### src/rtl/fetch_unit.sv
// Instruction-fetch front end: owns the PC, issues one outstanding imem request
// at a time and presents a registered IF/ID instruction with decoded fields.
//
// state  | meaning
// -------+------------------------------------------------------------
// S_REQ  | imem_req high at PC; waiting for imem_ready
// S_WAIT | request accepted; waiting for imem_rvalid
// S_FULL | response parked in skid buffer until IF/ID frees up
// S_DROP | response of a flushed request still owed; discard it on arrival
module fetch_unit #(
   parameter logic [31:0] RESET_PC  = 32'h0000_0000,
   parameter logic [31:0] NOP_INSTR = 32'h0000_0000
) (
   input  logic        clk,
   input  logic        reset,
   output logic        imem_req,
   output logic [31:0] imem_addr,
   input  logic        imem_ready,
   input  logic        imem_rvalid,
   input  logic [31:0] imem_rdata,
   input  logic        Stall,
   input  logic        Redirect,
   input  logic [31:0] RedirectPC,
   output logic        InstrValid,
   output logic [31:0] Instr,
   output logic [5:0]  Opcode,
   output logic [4:0]  Rs,
   output logic [4:0]  Rt,
   output logic [4:0]  Rd,
   output logic [5:0]  Funct,
   output logic [15:0] Imm16,
   output logic [31:0] PCPlus4
);

   localparam logic [1:0] S_REQ  = 2'd0;
   localparam logic [1:0] S_WAIT = 2'd1;
   localparam logic [1:0] S_FULL = 2'd2;
   localparam logic [1:0] S_DROP = 2'd3;

   logic [1:0]  state, stateNext;
   logic [31:0] pc, pcNext;
   logic [31:0] tagPc, tagPcNext;
   logic [31:0] instrQ, instrNext;
   logic        instrValidQ, validNext;
   logic [31:0] pcPlus4Q, pcPlus4Next;
   logic [31:0] skidInstr, skidInstrNext;
   logic [31:0] skidPcPlus4, skidPcPlus4Next;

   logic        ifIdFree;
   logic        newWord;
   logic [31:0] newInstr;
   logic [31:0] newPcPlus4;
   logic [31:0] redirectAligned;
   logic [1:0]  unusedRedirectBits;

   assign redirectAligned    = {RedirectPC[31:2], 2'b00};
   assign unusedRedirectBits = RedirectPC[1:0];
   assign ifIdFree           = !instrValidQ || !Stall;

   always_comb begin
      stateNext       = state;
      pcNext          = pc;
      tagPcNext       = tagPc;
      instrNext       = instrQ;
      validNext       = instrValidQ;
      pcPlus4Next     = pcPlus4Q;
      skidInstrNext   = skidInstr;
      skidPcPlus4Next = skidPcPlus4;
      newWord         = 1'b0;
      newInstr        = NOP_INSTR;
      newPcPlus4      = pcPlus4Q;

      if (Redirect) begin
         pcNext        = redirectAligned;
         validNext     = 1'b0;
         instrNext     = NOP_INSTR;
         skidInstrNext = NOP_INSTR;
         // A request already accepted (or accepted this cycle) still owes a response.
         case (state)
            S_REQ:   stateNext = imem_ready  ? S_DROP : S_REQ;
            S_WAIT:  stateNext = imem_rvalid ? S_REQ  : S_DROP;
            S_DROP:  stateNext = imem_rvalid ? S_REQ  : S_DROP;
            default: stateNext = S_REQ;
         endcase
      end else begin
         case (state)
            S_REQ: begin
               if (imem_ready) begin
                  tagPcNext = pc;
                  pcNext    = pc + 32'd4;
                  stateNext = S_WAIT;
               end
            end
            S_WAIT: begin
               if (imem_rvalid) begin
                  if (ifIdFree) begin
                     newWord    = 1'b1;
                     newInstr   = imem_rdata;
                     newPcPlus4 = tagPc + 32'd4;
                     stateNext  = S_REQ;
                  end else begin
                     skidInstrNext   = imem_rdata;
                     skidPcPlus4Next = tagPc + 32'd4;
                     stateNext       = S_FULL;
                  end
               end
            end
            S_FULL: begin
               if (!Stall) begin
                  newWord    = 1'b1;
                  newInstr   = skidInstr;
                  newPcPlus4 = skidPcPlus4;
                  stateNext  = S_REQ;
               end
            end
            S_DROP: begin
               if (imem_rvalid) begin
                  stateNext = S_REQ;
               end
            end
            default: stateNext = S_REQ;
         endcase

         if (newWord) begin
            instrNext   = newInstr;
            pcPlus4Next = newPcPlus4;
            validNext   = 1'b1;
         end else if (!Stall) begin
            instrNext = NOP_INSTR;
            validNext = 1'b0;
         end
      end
   end

   always_ff @(posedge clk) begin
      if (reset) begin
         state       <= S_REQ;
         pc          <= RESET_PC;
         tagPc       <= RESET_PC;
         instrQ      <= NOP_INSTR;
         instrValidQ <= 1'b0;
         pcPlus4Q    <= RESET_PC + 32'd4;
         skidInstr   <= NOP_INSTR;
         skidPcPlus4 <= RESET_PC + 32'd4;
      end else begin
         state       <= stateNext;
         pc          <= pcNext;
         tagPc       <= tagPcNext;
         instrQ      <= instrNext;
         instrValidQ <= validNext;
         pcPlus4Q    <= pcPlus4Next;
         skidInstr   <= skidInstrNext;
         skidPcPlus4 <= skidPcPlus4Next;
      end
   end

   assign imem_req   = (state == S_REQ) && !reset;
   assign imem_addr  = pc;
   assign InstrValid = instrValidQ;
   assign Instr      = instrQ;
   assign Opcode     = instrQ[31:26];
   assign Rs         = instrQ[25:21];
   assign Rt         = instrQ[20:16];
   assign Rd         = instrQ[15:11];
   assign Funct      = instrQ[5:0];
   assign Imm16      = instrQ[15:0];
   assign PCPlus4    = pcPlus4Q;

endmodule

### config.mk
export PLATFORM = asap7
export DESIGN_NAME = fetch_unit
export DESIGN_NICKNAME = d
export VERILOG_FILES = /design/src/rtl/fetch_unit.sv
export SDC_FILE = /design/constraint.sdc
export NUM_CORES = 1
export LEC_CHECK = 0
export ABC_AREA = 1
export CAP_MARGIN = 20
export CELL_PAD_IN_SITES_DETAIL_PLACEMENT = 0
export CELL_PAD_IN_SITES_GLOBAL_PLACEMENT = 1
export CORE_MARGIN = 2
export CORE_UTILIZATION = 53
export CORNER = BC
export CTS_CLUSTER_SIZE = 14
export DETAILED_ROUTE_END_ITERATION = 7
export DONT_BUFFER_PORTS = 1
export GPL_TIMING_DRIVEN = 0
export PLACE_DENSITY = 0.95
export SKIP_LAST_GASP = 1
export SLEW_MARGIN = 20
export SYNTH_ARGS = -nofsm -noshare
export SYNTH_HDL_FRONTEND = slang
export SYNTH_SLANG_ARGS = --single-unit
### constraint.sdc
# times in ps, capacitances in fF
create_clock -name clk -period 300 [get_ports clk]
set_input_delay 60 -clock clk [delete_from_list [all_inputs] [get_ports clk]]
set_output_delay 60 -clock clk [all_outputs]
set_load 2 [all_outputs]
### asap7_excerpts/config.mk
# Some lines of asap7/config.mk
# The design's config.mk overrides what is set with ?=.
export DONT_USE_CELLS          = *x1p*_ASAP7* *xp*_ASAP7*
export DONT_USE_CELLS          += SDF* ICG*
export IO_PLACER_H             ?= M4
export IO_PLACER_V             ?= M5
export PLACE_DENSITY ?= 0.60
export MIN_ROUTING_LAYER       ?= M2
export MIN_CLK_ROUTING_LAYER   ?= M4
export MAX_ROUTING_LAYER       ?= M7
### asap7_excerpts/tech.lef
# Some lines of asap7/lef/asap7_tech_1x_201209.lef
LAYER M1
  TYPE ROUTING ;
  DIRECTION VERTICAL ;
  PITCH 0.036 ;
  WIDTH 0.018 ;
END M1
LAYER M2
  TYPE ROUTING ;
  DIRECTION HORIZONTAL ;
  WIDTH 0.018 ;
  PITCH 0.045 0.036 ;
END M2
LAYER M3
  TYPE ROUTING ;
  DIRECTION VERTICAL ;
  PITCH 0.036 ;
  WIDTH 0.018 ;
END M3
LAYER M4
  TYPE ROUTING ;
  DIRECTION HORIZONTAL ;
  PITCH 0.048 ;
  WIDTH 0.024 ;
END M4
LAYER M5
  TYPE ROUTING ;
  DIRECTION VERTICAL ;
  PITCH 0.048 ;
  WIDTH 0.024 ;
END M5
LAYER M6
  TYPE ROUTING ;
  DIRECTION HORIZONTAL ;
  PITCH 0.064 ;
  WIDTH 0.032 ;
END M6
LAYER M7
  TYPE ROUTING ;
  DIRECTION VERTICAL ;
  PITCH 0.064 ;
  WIDTH 0.032 ;
  TYPE ROUTING ;
  DIRECTION VERTICAL ;
END M7
# Some lines of asap7/lef/asap7sc7p5t_28_R_1x_220121a.lef
SITE asap7sc7p5t
  CLASS CORE ;
  SIZE 0.054 BY 0.270 ;
END asap7sc7p5t
### asap7_excerpts/setRC.tcl
# Some lines of asap7/setRC.tcl
# Resistance in kohm and capacitance in fF, per um of wire. Final timing uses extracted values instead.
set_layer_rc -layer M2 -resistance 4.62311E-02 -capacitance 1.84542E-01
set_layer_rc -layer M3 -resistance 3.63251E-02 -capacitance 1.53955E-01
set_layer_rc -layer M4 -resistance 2.03083E-02 -capacitance 1.89434E-01
set_layer_rc -layer M5 -resistance 1.93005E-02 -capacitance 1.71593E-01
set_layer_rc -layer M6 -resistance 1.18619E-02 -capacitance 1.76146E-01
set_layer_rc -layer M7 -resistance 1.25311E-02 -capacitance 1.47030E-01
set_wire_rc -signal -resistance 3.23151E-02 -capacitance 1.73323E-01
set_wire_rc -clock -resistance 5.13971E-02 -capacitance 1.44549E-01
### asap7_excerpts/cells.lib
/* Parts of the Liberty data used for synthesis and timing (excerpt, values as in the source).
   Cells: for some kinds of gate, the type with the most instances after synthesis (run 1). Some
   cells of the worst setup path after synthesis (run 1) are included. Some of that path's arcs have
   their delay table, with only the index points near the path's slews and loads. Further tables are
   examples, with their first few index points only. All files have the units and conditions of the
   first. Everything else is left out. */
/* asap7/lib/NLDM/asap7sc7p5t_INVBUF_RVT_FF_nldm_220122.lib.gz */
library (asap7sc7p5t_INVBUF_RVT_FF_nldm_211120) {
  delay_model : table_lookup;
  capacitive_load_unit (1,ff);
  leakage_power_unit : "1pW";
  time_unit : "1ps";
  voltage_unit : "1V";
  input_threshold_pct_fall : 50;
  input_threshold_pct_rise : 50;
  nom_temperature : 0;
  nom_voltage : 0.77;
  output_threshold_pct_fall : 50;
  output_threshold_pct_rise : 50;
  slew_lower_threshold_pct_fall : 10;
  slew_lower_threshold_pct_rise : 10;
  slew_upper_threshold_pct_fall : 90;
  slew_upper_threshold_pct_rise : 90;
  operating_conditions (PVT_0P77V_0C) {
    process : 1;
    temperature : 0;
    voltage : 0.77;
  }
  lu_table_template (delay_template_7x7_x1) {
    variable_1 : input_net_transition;
    variable_2 : total_output_net_capacitance;
  }
  cell (BUFx2_ASAP7_75t_R) {
    area : 0.0729;
    leakage_power () {
      value : 86.9786;
    }
    pin (Y) {
      direction : output;
      function : "A";
      timing () {
        related_pin : "A";
        timing_sense : positive_unate;
        timing_type : combinational;
        cell_rise (delay_template_7x7_x1) {
          index_1 ("20, 40");
          index_2 ("2.88, 5.76");
          values ( \
            "19.4002, 23.4934", \
            "23.184, 27.2907" \
          );
        }
        cell_fall (delay_template_7x7_x1) {
          index_1 ("5, 10");
          index_2 ("2.88, 5.76, 11.52");
          values ( \
            "15.6055, 19.421, 26.363", \
            "17.2451, 21.0313, 27.9712" \
          );
        }
      }
    }
    pin (A) {
      direction : input;
      capacitance : 0.577042;
    }
  }
  cell (INVx1_ASAP7_75t_R) {
    area : 0.04374;
    leakage_power () {
      value : 32.6162;
    }
    pin (Y) {
      direction : output;
      function : "!A";
      timing () {
        related_pin : "A";
        timing_sense : negative_unate;
        timing_type : combinational;
        cell_rise (delay_template_7x7_x1) {
          index_1 ("5, 10, 20, 40");
          index_2 ("2.88, 5.76");
          values ( \
            "10.9386, 18.4988", \
            "12.5882, 20.1878", \
            "16.0743, 23.6779", \
            "21.4407, 30.6086" \
          );
        }
      }
    }
    pin (A) {
      direction : input;
      capacitance : 0.683716;
    }
  }
}
/* asap7/lib/NLDM/asap7sc7p5t_OA_RVT_FF_nldm_211120.lib.gz */
library (asap7sc7p5t_OA_RVT_FF_nldm_211120) {
  cell (OA21x2_ASAP7_75t_R) {
    area : 0.10206;
    leakage_power () {
      value : 118.393;
    }
    pin (Y) {
      direction : output;
      function : "(A1 * B) + (A2 * B)";
    }
    pin (A1) {
      direction : input;
      capacitance : 0.618357;
    }
    pin (A2) {
      direction : input;
      capacitance : 0.64849;
    }
    pin (B) {
      direction : input;
      capacitance : 0.636321;
    }
  }
}
/* asap7/lib/NLDM/asap7sc7p5t_SIMPLE_RVT_FF_nldm_211120.lib.gz */
library (asap7sc7p5t_SIMPLE_RVT_FF_nldm_250407) {
  lu_table_template (delay_template_7x7) {
    variable_1 : input_net_transition;
    variable_2 : total_output_net_capacitance;
  }
  cell (AND3x1_ASAP7_75t_R) {
    area : 0.08748;
    pin (Y) {
      direction : output;
      function : "(A * B * C)";
      timing () {
        related_pin : "A";
        timing_sense : positive_unate;
        timing_type : combinational;
        cell_rise (delay_template_7x7) {
          index_1 ("5, 10, 20, 40");
          index_2 ("1.44, 2.88");
          values ( \
            "18.6404, 23.0903", \
            "19.9042, 24.3472", \
            "22.4517, 26.9087", \
            "25.891, 30.4629" \
          );
        }
      }
    }
    pin (A) {
      direction : input;
      capacitance : 0.653322;
    }
    pin (B) {
      direction : input;
      capacitance : 0.612447;
    }
    pin (C) {
      direction : input;
      capacitance : 0.645417;
    }
  }
  cell (NOR2x1_ASAP7_75t_R) {
    area : 0.08748;
    cell_leakage_power : 45.8729;
    leakage_power () {
      value : 45.8729;
    }
    pin (Y) {
      direction : output;
      function : "(!A * !B)";
    }
    pin (A) {
      direction : input;
      capacitance : 1.08944;
    }
    pin (B) {
      direction : input;
      capacitance : 1.10419;
    }
  }
}
/* asap7/lib/NLDM/asap7sc7p5t_SEQ_RVT_FF_nldm_220123.lib */
library (asap7sc7p5t_SEQ_RVT_FF_nldm_220123) {
  power_lut_template (passive_power_template_7x1) {
    variable_1 : input_transition_time;
  }
  cell (DFFHQNx1_ASAP7_75t_R) {
    area : 0.2916;
    leakage_power () {
      value : 150.698;
    }
    pin (QN) {
      direction : output;
      function : "IQN";
    }
    pin (CLK) {
      direction : input;
      capacitance : 0.52201;
      internal_power () {
        when : "(!D * !QN)";
        fall_power (passive_power_template_7x1) {
          index_1 ("5, 10");
          values ( \
            "0.729938, 0.724046" \
          );
        }
      }
    }
    pin (D) {
      direction : input;
      capacitance : 0.62135;
    }
    ff (IQN,IQNN) {
      clocked_on : "CLK";
      next_state : "!D";
    }
  }
}
[Word level (Yosys, flattened, before mapping)]
Index checks and enable logic that the tools add are counted.
Operators by class
  magnitude comparators: 0
  $mul: 0
  multiplexer cells: 30
  reductions and logical operators: 18
  div/mod/pow operators: 0
  add/subtract/negate cells: 2
  bitwise gates (word level): 2
  eq/ne operators: 11
  shift-type cells: 0
Operators by type and width (count)
  two-way mux 32 bit: 11
  one-hot mux 32 bit (2 select lines): 2
  adder 32 x 3 -> 32 bit, second input constant: 2
  two-way mux 2 bit: 8
  inequality test 3 bit, second input constant: 4
  one-hot mux 2 bit (4 select lines): 1
  AND reduction 4 bit: 2
  two-way mux 1 bit: 6
  inequality test 2 bit, second input constant: 3
  AND reduction 3 bit: 2
  AND reduction 6 bit: 1
  nonzero test 2 bit: 3
  equality test 2 bit, second input constant: 2
  one-hot mux 2 bit (2 select lines): 1
  AND reduction 2 bit: 2
  OR reduction 2 bit: 2
  zero test 1 bit: 3
  equality test 2 x 1 -> 1 bit, second input constant: 1
  zero test 2 bit: 1
  inequality test 2 x 1 -> 1 bit, second input constant: 1
  inverter 1 bit: 2
  one-hot mux 1 bit (2 select lines): 1
  logical AND 1 bit: 1
  logical OR 1 bit: 1
Word-level totals
  output and inout port bits: 141
  ROM bits: 0
  input port bits: 70
  memories: 0
  bits in writable memories: 0
  register bits after elaboration: 195
  word-level logic and storage cells: 72
  bits in latches: 0

[Logic depth before layout (Yosys ltp)]
Gate-level depths: netlist (run 1).
  depth after elaboration: 7
  depth in mapped cells: 9

[Worst setup path after synthesis (run 1)]
No wires, ideal clock.
  path type: input-to-output
  start point: input port reset
  end point: output port imem_req
  slack: 97.7 ps
  stages on the path: 4
  arrival time: 142.3 ps
  buffers on the path: 2
  required time: 240.0 ps
  cell sequence: BUFx2 INVx1 BUFx2 AND3x1
On the way
  cells in the longest elaborated chain, start to end: 2
RTL lines
  from (decl): line 15  | input logic reset,
  zero test 1 bit: line 157  | assign imem_req = (state == S_REQ) && !reset;
  logical AND 1 bit: line 157
  to (decl): line 16  | output logic imem_req,
No other way between the ends.

[Final worst setup path (run 1)]
Same ends and word-level chain as after synthesis.

[Cells and area after synthesis (run 1), for the excerpt's cell types]
Cells by type
  DFFHQNx1: count 187, total area 54.529 sq um
  INVx1: count 179, total area 7.829 sq um
  OA21x2: count 169, total area 17.248 sq um
  BUFx2: count 104, total area 7.582 sq um
  NOR2x1: count 97, total area 8.486 sq um
  AND3x1: count 19, total area 1.662 sq um
  other types (30): count 502, total area 54.573 sq um
  all cells: count 1257, total area 151.909 sq um

[Slew, load and delay along the worst setup path after synthesis (run 1)]
No wires, ideal clock.
Launch
  path type: input-to-output
  input arrival: 60.0 ps
Arc by arc
  BUFx2: timing arc A to Y, transitions fall to fall, input transition 0.0 ps, load capacitance 5.99 fF, cell delay 18.1 ps
  INVx1: timing arc A to Y, transitions fall to rise, input transition 17.8 ps, load capacitance 3.54 fF, cell delay 17.0 ps
  BUFx2: timing arc A to Y, transitions rise to rise, input transition 24.5 ps, load capacitance 5.07 fF, cell delay 23.4 ps
  AND3x1: timing arc A to Y, transitions rise to rise, input transition 18.3 ps, load capacitance 2.00 fF, cell delay 23.8 ps
End of the path
  arrival time: 142.3 ps
  required time: 240.0 ps
  slack: 97.7 ps

==> results.py, run 1 <==
metrics = {
    "global_route": {
        "grt_overflow": 0,
        "grt_pass1_vias": 9886,
        "track_usage_pct": 9.77,
        "grt_max_degree": 19,
        "grt_pass1_wl_um": 5420,
    },
    "synth": {
        "synth_area_leader_cell": "DFFHQNx1",
        "async_flop_share_pct": 0,
        "synth.distinct_cells": 36,
        "synth_most_common_cell": "DFFHQNx1",
        "synth_ff_type": "DFFHQNx1",
        "ys_warn_count": 1,
        "synth_area_leaders": "DFFHQNx1, OA21x2, NOR2x1, AOI21x1, NAND2x1",
        "synth_top_area_share_pct": 35.9,
        "synth_common_cells": "DFFHQNx1, INVx1, OA21x2",
        "netlist_instances": 1257,
        "syn_area_sq_um": 152,
        "seq_area_frac_synth_pct": 35.9,
        "synth-seq-cells": 187,
        "syn_area_per_cell_sq_um": 0.121,
    },
    "layout": {
        "final_nets": 1380,
        "n_fill_cell": 1507,
        "fin_util_pct": 58.2,
        "drive_gt1_share_pct": 36.4,
        "area_growth_pct": 8.00,
        "multi_input_area_sq_um": 79.3,
        "seqCellArea_sq_um": 54.5,
        "antenna_cells": 0,
    },
    "power_and_ir_drop": {
        "seq_power_share_pct": 47.8,
        "p_int_mw": 1.50,
        "swShare_pct": 29.2,
        "pwr_density_cell_nw_per_um2": 13000,
        "power_mw": 2.13,
        "pwr-share-comb_pct": 13.9,
        "power.switching_mw": 0.621,
        "ir_worst_vdd_uv": 5430,
        "power_leakage_nw": 104,
        "clkPwrFrac_pct": 38.3,
    },
    "cts": {
        "clkLatencyLatePin_ps": 66,
        "cts_resized": 0,
        "htreeDepth": 4,
        "clkTransAtPathRegs_ps": 17,
        "cts-buffers-inserted": 17,
        "cts.path.max_buffers": 2,
        "cts_sinks": 187,
        "root_buffer": "BUFx4",
        "cts_tree": "built",
    },
    "placement": {
        "post-dp-hpwl_um": 2810,
        "place.gp.congestion": 0.565,
        "place_ws_ps": 72.5,
        "port_buffers": 0,
    },
    "timing": {
        "hold_viol": 0,
        "worstMarginPinSlew_ps": 59.3,
        "fin_crit_sh_pct": 74.5,
        "setup_ws_ps": 76.4,
        "timing.slew.headroom_pct": 81.5,
        "drv_slew": 0,
        "post-route-min-period_ps": 224,
        "rsz0062_at_grt": "false",
        "finalSetupTns_ps": 0,
        "setup_viol": 0,
        "finalClockSkew_ps": 5.66,
        "fmax_ghz": 4.47,
        "hold_ws_ps": 4.56,
    },
    "die": {
        "initial_utilization_pct": 53.9,
        "die_y_um": 20.9,
        "fp-row-count": 62,
        "io_pins": 211,
        "core_sq_um": 282,
        "die-area_sq_um": 438,
        "fp.dieW_um": 20.9,
    },
    "routing": {
        "vias": 10900,
        "avgRoutedWirePerCell_um": 2.47,
        "postRouteWirelength_um": 3570,
        "drt-pass1-iter-count": 4,
        "viasPerCell": 7.51,
        "drc": 0,
        "drt_iter0_drc": 248,
        "ant_nets": 0,
    },
    "critical_path": {
        "reg2reg_slack_ps": 88,
        "cp_data_required_time_ps": 240,
        "cp_common_cell": "BUFx2",
        "cp_cell_sequence": "BUFx2, INVx1, BUFx2, AND3x1",
        "endpoint_kind": "output port",
        "startpoint_type": "primary input",
        "crit_fanout": 10,
        "arrival_ps": 164,
        "rr_worst_depth": 7,
        "cp.buffers_inverters": 3,
        "cp_top_family": "buffers and inverters",
        "critPathMaxStageDelay_ps": 29,
        "crit_cells": 4,
        "crit_type": "in2out",
        "crit_slowest_cell": "AND3x1",
    },
    "run": {
        "cap_violations": 0,
    },
    "worst_hold_path": {
        "hold_class": "in2reg",
        "holdPathStages": 3,
    },
    "status": {
        "run_status": "finished clean",
    },
}
[final cells by class]
class | instances | area share [%]
Tie cell | 4 | 0.107
Timing Repair Buffer | 31 | 1.38
Multi-Input combinational cell | 758 | 48.4
Clock buffer | 20 | 2.38
Clock inverter | 12 | 1.37
Inverter | 188 | 5.15
Buffer | 123 | 5.83
Sequential cell | 187 | 33.2
Tap cell | 124 | 2.20
[path summary, 6_finish.rpt]
kind / start / to
worst max-delay path: reset / imem_req
worst min-delay path: RedirectPC[2] / imem_addr[2]
worst max register to register: imem_addr[3] / imem_addr[22]
worst min register to register: skidPcPlus4[4] / skidPcPlus4[4]
[metal layers]
metal | part of all wire (%) | vias to the layer above | wire length [um] | global-route usage, %
M1 | - | 4174 | - | -
M4 | 13 | 146 | 473 | 4.16
M2 | 37 | 5764 | 1320 | 22.3
M3 | 44 | 775 | 1570 | 18.0
M6 | 0.028 | 0 | 1 | 0
M7 | 0 | - | 0 | 0
M5 | 5.8 | 2 | 209 | 3.61
[power groups by stage]
stage / Sequential (mW) / Clock, mW / Combinational, mW
detailed placement: 1.05 / 0 / 0.287
finish: 1.02 / 0.814 / 0.296
global placement: 1.05 / 0 / 0.285
floorplan: 1.04 / 0 / 0.250
CTS: 1.02 / 0.815 / 0.297
global route: 1.02 / 0.846 / 0.311
[layout by cell type, fill, tap and decap left out, types with 23 or more instances in the layout]
| cell | count |
|---|---|
| INVx1 | 179 |
| AOI21x1 | 72 |
| OAI21x1 | 23 |
| DFFHQNx1 | 187 |
| NAND2x1 | 93 |
| AO21x1 | 80 |
| OA211x2 | 27 |
| BUFx2 | 136 |
| AO32x1 | 34 |
| OA21x2 | 169 |
| NOR2x1 | 97 |
| AND2x2 | 48 |
[what timing repair did]
item	in CTS	in global routing
setup buffers	0	0
hold endpoints to repair	31	0
setup endpoints to repair	0	0
hold buffers	31	0
[registers in the layout, summed over array words and instances, names as in the netlist]
register	cells
tagPc	30
InstrValid	1
state	2
imem_addr	30
skidInstr	32
skidPcPlus4	30
Instr	32
PCPlus4	30
[tightest hold or removal path, stage by stage]
cell,delay [ps]
INVx1,3
OA21x2,14
AOI21x1,6
[cells by family (layout without fill, tap and decap cells)]
logic type	after synthesis	after routing	share of synthesized area, %
compound gates	427	427	30.1
xor+xnor	15	15	1.58
buf+inv	311	374	11.9
flops	187	187	35.9
other cells	1	4	0.0288
simple gates	316	316	20.6
[per-stage QoR]
| stage | std cells | instance area, sq um |
|---|---|---|
| 4_1_cts | 1447 | 164 |
| 3_3_place_gp | 1384 | 156 |
| 2_1_floorplan | 1260 | 152 |
| 6_report | 1447 | 164 |
| 3_5_place_dp | 1384 | 156 |
| 5_1_grt | 1447 | 164 |
Note: power is estimated with default switching activity, not from simulation.
==> run 2: changes to the inputs <==
ABC_AREA = 0   (was 1)
CORE_UTILIZATION = 50   (was 53)
PLACE_DENSITY = 0.93   (was 0.95)
clock period = 210 ps   (was 300 ps; I/O delays follow)
==> results.py, run 2 <==
metrics = {
    "layout": {
        "layout_common_cells": "BUFx2, DFFHQNx1, INVx1",
        "drive_gt1_share_pct": 48.8,
        "fin_util_pct": 61.1,
        "final_common_cell": "BUFx2",
        "antenna_cells": 0,
        "seqCellArea_sq_um": 54.7,
        "multi_input_area_sq_um": 67.1,
        "area_growth_pct": 18.7,
        "final_cells": 1389,
        "final_nets": 1326,
        "n_fill_cell": 1299,
    },
    "cts": {
        "htreeDepth": 4,
        "root_buffer": "BUFx4",
        "cts_tree": "built",
        "cts.path.max_buffers": 2,
        "cts_sinks": 187,
        "clkTransAtPathRegs_ps": 15,
        "cts-buffers-inserted": 17,
        "clkLatencyLatePin_ps": 65,
    },
    "placement": {
        "place.gp.congestion": 0.557,
        "placed_cells": 1188,
        "port_buffers": 0,
        "post-dp-hpwl_um": 2520,
    },
    "global_route": {
        "grt_max_degree": 19,
        "grt_pass1_vias": 9171,
        "grt_overflow": 0,
        "grt_pass1_wl_um": 5110,
        "track_usage_pct": 9.29,
    },
    "synth": {
        "seq_area_frac_synth_pct": 39.7,
        "synth_simple_gate_area_share_pct": 20.1,
        "synth_area_leader_cell": "DFFHQNx1",
        "synth_comb_area_leader": "compound AO/OA/AOI/OAI gates",
        "synth_compound_area_share_pct": 23.2,
        "synth_common_cells": "DFFHQNx1, INVx1, BUFx2",
        "synth_xor_area_share_pct": 5.31,
        "syn_area_per_cell_sq_um": 0.129,
        "ys_warn_count": 1,
        "synth_top_area_share_pct": 39.7,
        "syn_area_sq_um": 137,
        "synth_most_common_cell": "DFFHQNx1",
        "synth_fa_ha_area_share_pct": 0,
        "synth_area_leaders": "DFFHQNx1, OA211x2, BUFx2, NAND2x1, INVx1",
        "synth.distinct_cells": 35,
        "synth_ff_type": "DFFHQNx1",
        "async_flop_share_pct": 0,
        "netlist_instances": 1065,
        "synth-seq-cells": 187,
    },
    "critical_path": {
        "rr_endpoint": "PCPlus4[29]",
        "crit_fanout": 4,
        "cp-endpoint": "PCPlus4[29]",
        "critPathMaxStageDelay_ps": 47,
        "startpoint_type": "flop",
        "startpoint": "tagPc[7]",
        "rr_worst_depth": 6,
        "r2r_start": "tagPc[7]",
        "reg2reg_slack_ps": -19,
        "crit_type": "reg2reg",
        "cp_cell_sequence": "OR4x2, OR4x2, OR3x1, OA211x2, OR3x1, OA211x2",
        "endpoint_kind": "flop",
        "arrival_ps": 289,
        "crit_slowest_cell": "DFFHQNx2",
        "cp_data_required_time_ps": 270,
    },
    "die": {
        "initial_utilization_pct": 51.4,
        "fp.dieW_um": 20.6,
        "io_pins": 211,
        "die_y_um": 20.6,
        "fp-row-count": 60,
        "die-area_sq_um": 423,
        "core_sq_um": 267,
    },
    "timing": {
        "hold_ws_ps": 1.87,
        "drv_slew": 0,
        "finalClockSkew_ps": 4.51,
        "fmax_ghz": 4.37,
        "rsz0062_at_grt": "true",
        "timing.slew.headroom_pct": 80.7,
        "fin_crit_sh_pct": 109,
        "hold_viol": 0,
        "finalSetupTns_ps": -353,
        "setup_ws_ps": -18.8,
        "post-route-min-period_ps": 229,
        "setup_viol": 39,
        "worstMarginPinSlew_ps": 61.8,
    },
    "power_and_ir_drop": {
        "pwr_density_cell_nw_per_um2": 19600,
        "p_int_mw": 2.32,
        "power_leakage_nw": 110,
        "pwr-share-comb_pct": 14.1,
        "clkPwrFrac_pct": 40.6,
        "swShare_pct": 27.1,
        "power_mw": 3.19,
        "seq_power_share_pct": 45.3,
        "power.switching_mw": 0.865,
        "ir_worst_vdd_uv": 8940,
    },
    "routing": {
        "viasPerCell": 7.47,
        "vias": 10400,
        "postRouteWirelength_um": 3440,
        "drt_iter0_drc": 228,
        "drt-pass1-iter-count": 4,
        "avgRoutedWirePerCell_um": 2.47,
        "ant_nets": 0,
        "drc": 0,
    },
    "status": {
        "run_status": "finished with violations",
        "violations": "negative setup slack",
    },
    "worst_hold_path": {
        "hold_class": "in2reg",
    },
    "run": {
        "cap_violations": 0,
    },
}
==> run 2: cell count changes after synthesis, sizes merged, moves of 42 or more <==
cell,previous run,this run
OR3,1,57
NOR2,108,60
AOI21,72,10
OA211,27,115
XNOR2,1,43
OA21,169,22
AO21,80,24
==> run 2: metrics by stage <==
| stage | area (sq um) | worst slack [ps] |
|---|---|---|
| floorplan | 138 | -21.9 |
| global placement | 141 | -33.5 |
| detailed placement | 141 | -34.3 |
| CTS | 159 | -21.8 |
| global route | 163 | -23.2 |
| finish | 163 | -18.8 |
==> run 2: layout make-up <==
cell class                      instances  share of cell area, %
Buffer                                123                   6.08
Clock buffer                           22                   2.96
Clock inverter                         10                   1.41
Inverter                              153                   4.13
Multi-Input combinational cell        598                   41.2
Sequential cell                       187                   33.6
Tap cell                              120                   2.15
Tie cell                                4                  0.107
Timing Repair Buffer                  172                   8.42
==> run 2: worst min path at each step <==
stage | startpoint | cells past startpoint | slack, ps | endpoint
3_3_place_gp | PCPlus4[16] | 1 | 40 | PCPlus4[16]
4_1_cts | RedirectPC[22] | 2 | 0.2 | imem_addr[22]
6_report | RedirectPC[26] | 4 | 2 | imem_addr[26]
5_1_grt | RedirectPC[21] | 4 | 0.003 | imem_addr[21]
2_1_floorplan | imem_addr[22] | 1 | 37 | tagPc[22]
3_5_place_dp | PCPlus4[10] | 1 | 40 | PCPlus4[10]
==> run 2: kinds of logic (layout without fill, tap and decap cells) <==
kind of cell | Yosys count | after routing
other | 1 | 4
AND/OR/NAND/NOR | 304 | 304
XOR/XNOR | 45 | 45
AO/OA/AOI/OAI | 249 | 249
flip-flops | 187 | 187
buffers and inverters | 279 | 480
==> run 2: power groups by stage <==
stage	logic (mW)	registers, mW	clock network (mW)
after floorplan	0.312	1.49	0
after global placement	0.355	1.50	0
after detailed placement	0.357	1.50	0
after CTS	0.422	1.45	1.30
after global routing	0.469	1.45	1.33
final	0.450	1.45	1.29
==> run 2: what timing repair did <==
item,4_1_cts,5_1_grt
setup endpoints to repair,96,82
hold endpoints to repair,91,7
gates resized for setup,31,22
setup buffers,32,35
pin swaps,34,27
hold buffers,96,7
cloned,2,0
==> run 2: worst max-delay path, delay by kind of cell (launching register included) <==
family	cells	cell delay, ps
compound gates	2	55
simple gates	4	121
flops	1	47
==> run 2: layer usage <==
| metal | wire [um] | GRT usage [%] |
|---|---|---|
| M2 | 1260 | 20.8 |
| M3 | 1620 | 18.3 |
| M4 | 411 | 3.51 |
| M5 | 148 | 2.62 |
| M6 | 0 | 0 |
| M7 | 0 | 0 |
==> run 3: changes to the inputs <==
==> constraint.sdc (replaced) <==
# times in ps, capacitances in fF
create_clock -name clk -period 210 [get_ports clk]
set_input_delay 31.5 -clock clk [delete_from_list [all_inputs] [get_ports clk]]
set_output_delay 31.5 -clock clk [all_outputs]
set_load 2 [all_outputs]
==> results.py, run 3 (same netlist as run 2, synthesis figures left out) <==
metrics = {
    "timing": {
        "fmax_ghz": 4.34,
        "finalClockSkew_ps": 5.23,
        "worstMarginPinSlew_ps": 64.9,
        "setup_viol": 40,
        "drv_slew": 0,
        "setup_ws_ps": -20.3,
        "hold_viol": 0,
        "timing.slew.headroom_pct": 79.7,
        "fin_crit_sh_pct": 110,
        "post-route-min-period_ps": 230,
        "finalSetupTns_ps": -389,
        "rsz0062_at_grt": "true",
    },
    "power_and_ir_drop": {
        "ir_worst_vdd_uv": 8970,
        "power_mw": 3.22,
        "pwr_density_cell_nw_per_um2": 19200,
        "clkPwrFrac_pct": 40.2,
        "power.switching_mw": 0.875,
        "swShare_pct": 27.2,
        "pwr-share-comb_pct": 14.9,
        "seq_power_share_pct": 44.9,
        "p_int_mw": 2.34,
        "power_leakage_nw": 113,
    },
    "layout": {
        "final_nets": 1389,
        "area_growth_pct": 22.1,
        "fin_area_sq_um": 168,
        "final_common_cell": "BUFx2",
        "fin_util_pct": 62.8,
        "antenna_cells": 0,
        "drive_gt1_share_pct": 51.2,
        "layout_common_cells": "BUFx2, DFFHQNx1, INVx1",
        "final_cells": 1452,
        "n_fill_cell": 1267,
    },
    "critical_path": {
        "cp_cell_sequence": "OR4x2, OR4x2, OR3x1, OA211x2, OR3x1, OA211x2",
        "r2r_start": "tagPc[7]",
        "cp-endpoint": "PCPlus4[29]",
        "startpoint": "tagPc[7]",
        "startpoint_type": "flop",
        "crit_fanout": 4,
        "crit_type": "reg2reg",
        "critPathMaxStageDelay_ps": 47,
        "arrival_ps": 290,
        "cp_data_required_time_ps": 270,
        "reg2reg_slack_ps": -20,
        "rr_worst_depth": 6,
        "rr_endpoint": "PCPlus4[29]",
        "endpoint_kind": "flop",
        "crit_slowest_cell": "DFFHQNx2",
    },
    "routing": {
        "avgRoutedWirePerCell_um": 2.44,
        "vias": 10700,
        "wl_m3_um": 1690,
        "postRouteWirelength_um": 3540,
        "drt_iter0_drc": 230,
        "ant_nets": 0,
        "drc": 0,
        "wl_m2_um": 1280,
        "wl_m4_um": 427,
        "viasPerCell": 7.38,
        "drt-pass1-iter-count": 4,
    },
    "placement": {
        "place.gp.congestion": 0.557,
        "port_buffers": 0,
        "placed_cells": 1188,
        "post-dp-hpwl_um": 2520,
        "post_dp_cell_area_sq_um": 141,
    },
    "cts": {
        "cts_sinks": 187,
        "cts-buffers-inserted": 17,
        "cts_tree": "built",
        "clkLatencyLatePin_ps": 65,
        "root_buffer": "BUFx4",
        "clkTransAtPathRegs_ps": 16,
        "cts.path.max_buffers": 2,
        "htreeDepth": 4,
    },
    "global_route": {
        "grt_max_degree": 19,
        "grt_pass1_wl_um": 5190,
        "grt_pass1_vias": 9409,
        "grt_overflow": 0,
        "track_usage_pct": 9.41,
    },
    "die": {
        "core_sq_um": 267,
        "die_y_um": 20.6,
        "initial_utilization_pct": 51.4,
        "fp.dieW_um": 20.6,
        "io_pins": 211,
        "die-area_sq_um": 423,
        "fp-row-count": 60,
    },
    "status": {
        "violations": "negative setup slack",
        "run_status": "finished with violations",
    },
    "worst_hold_path": {
        "hold_class": "in2reg",
    },
    "run": {
        "cap_violations": 0,
    },
}
[run 3: power groups by stage]
stage | Clock (mW) | Combinational (mW) | Sequential [mW]
after detailed placement | 0 | 0.357 | 1.50
after global placement | 0 | 0.355 | 1.50
after global routing | 1.33 | 0.499 | 1.45
after floorplan | 0 | 0.312 | 1.49
final | 1.29 | 0.479 | 1.45
after CTS | 1.30 | 0.439 | 1.45
[run 3: worst min path at each step]
stage / startpoint / endpoint / slack [ps] / depth (start not counted)
3_3_place_gp: PCPlus4[16] / PCPlus4[16] / 40 / 1
3_5_place_dp: PCPlus4[10] / PCPlus4[10] / 40 / 1
5_1_grt: RedirectPC[22] / imem_addr[22] / 0.4 / 3
6_report: RedirectPC[22] / imem_addr[22] / 2 / 3
2_1_floorplan: imem_addr[22] / tagPc[22] / 37 / 1
4_1_cts: RedirectPC[13] / imem_addr[13] / 0.04 / 4
[run 3: cell type report]
cell class                      instances  area (sq um)  share of cell area (%)
Clock inverter                         10          2.30                    1.37
Timing Repair Buffer                  235          18.3                    10.9
Tie cell                                4         0.175                   0.104
Multi-Input combinational cell        598          67.1                    40.0
Inverter                              153          6.72                    4.01
Tap cell                              120          3.50                    2.09
Clock buffer                           22          4.83                    2.88
Buffer                                123          10.0                    5.97
Sequential cell                       187          54.7                    32.6
[run 3: per-layer routing]
layer  vias up  part of all wire (%)  track usage, %
M1        4077                     -               -
M4         133                    12            3.41
M3         760                    48            18.8
M5           0                   3.9            2.45
M7           -                     0               0
M2        5746                    36            21.1
M6           0                     0               0
[run 3: critical path, delay by kind of cell (launching register included)]
| kind | cells | cell delay, ps |
|---|---|---|
| AOI/OAI and AO/OA | 2 | 55 |
| DFF | 1 | 47 |
| and+or+nand+nor | 4 | 122 |
[run 3: stage by stage]
step                      setup WS (ps)  hold slack [ps]
after floorplan                   -21.9             37.2
after global placement            -33.5             40.3
after detailed placement          -34.3             40.2
after CTS                         -21.8           0.0408
after global routing              -23.2            0.447
final                             -20.3             1.94
[run 3: repair_timing]
item,CTS,global route
endpoints found under the setup margin,96,83
cloned,2,0
gates resized for setup,27,27
hold buffers,139,27
endpoints found under the hold margin,99,27
pin swaps,34,28
setup buffers,32,35
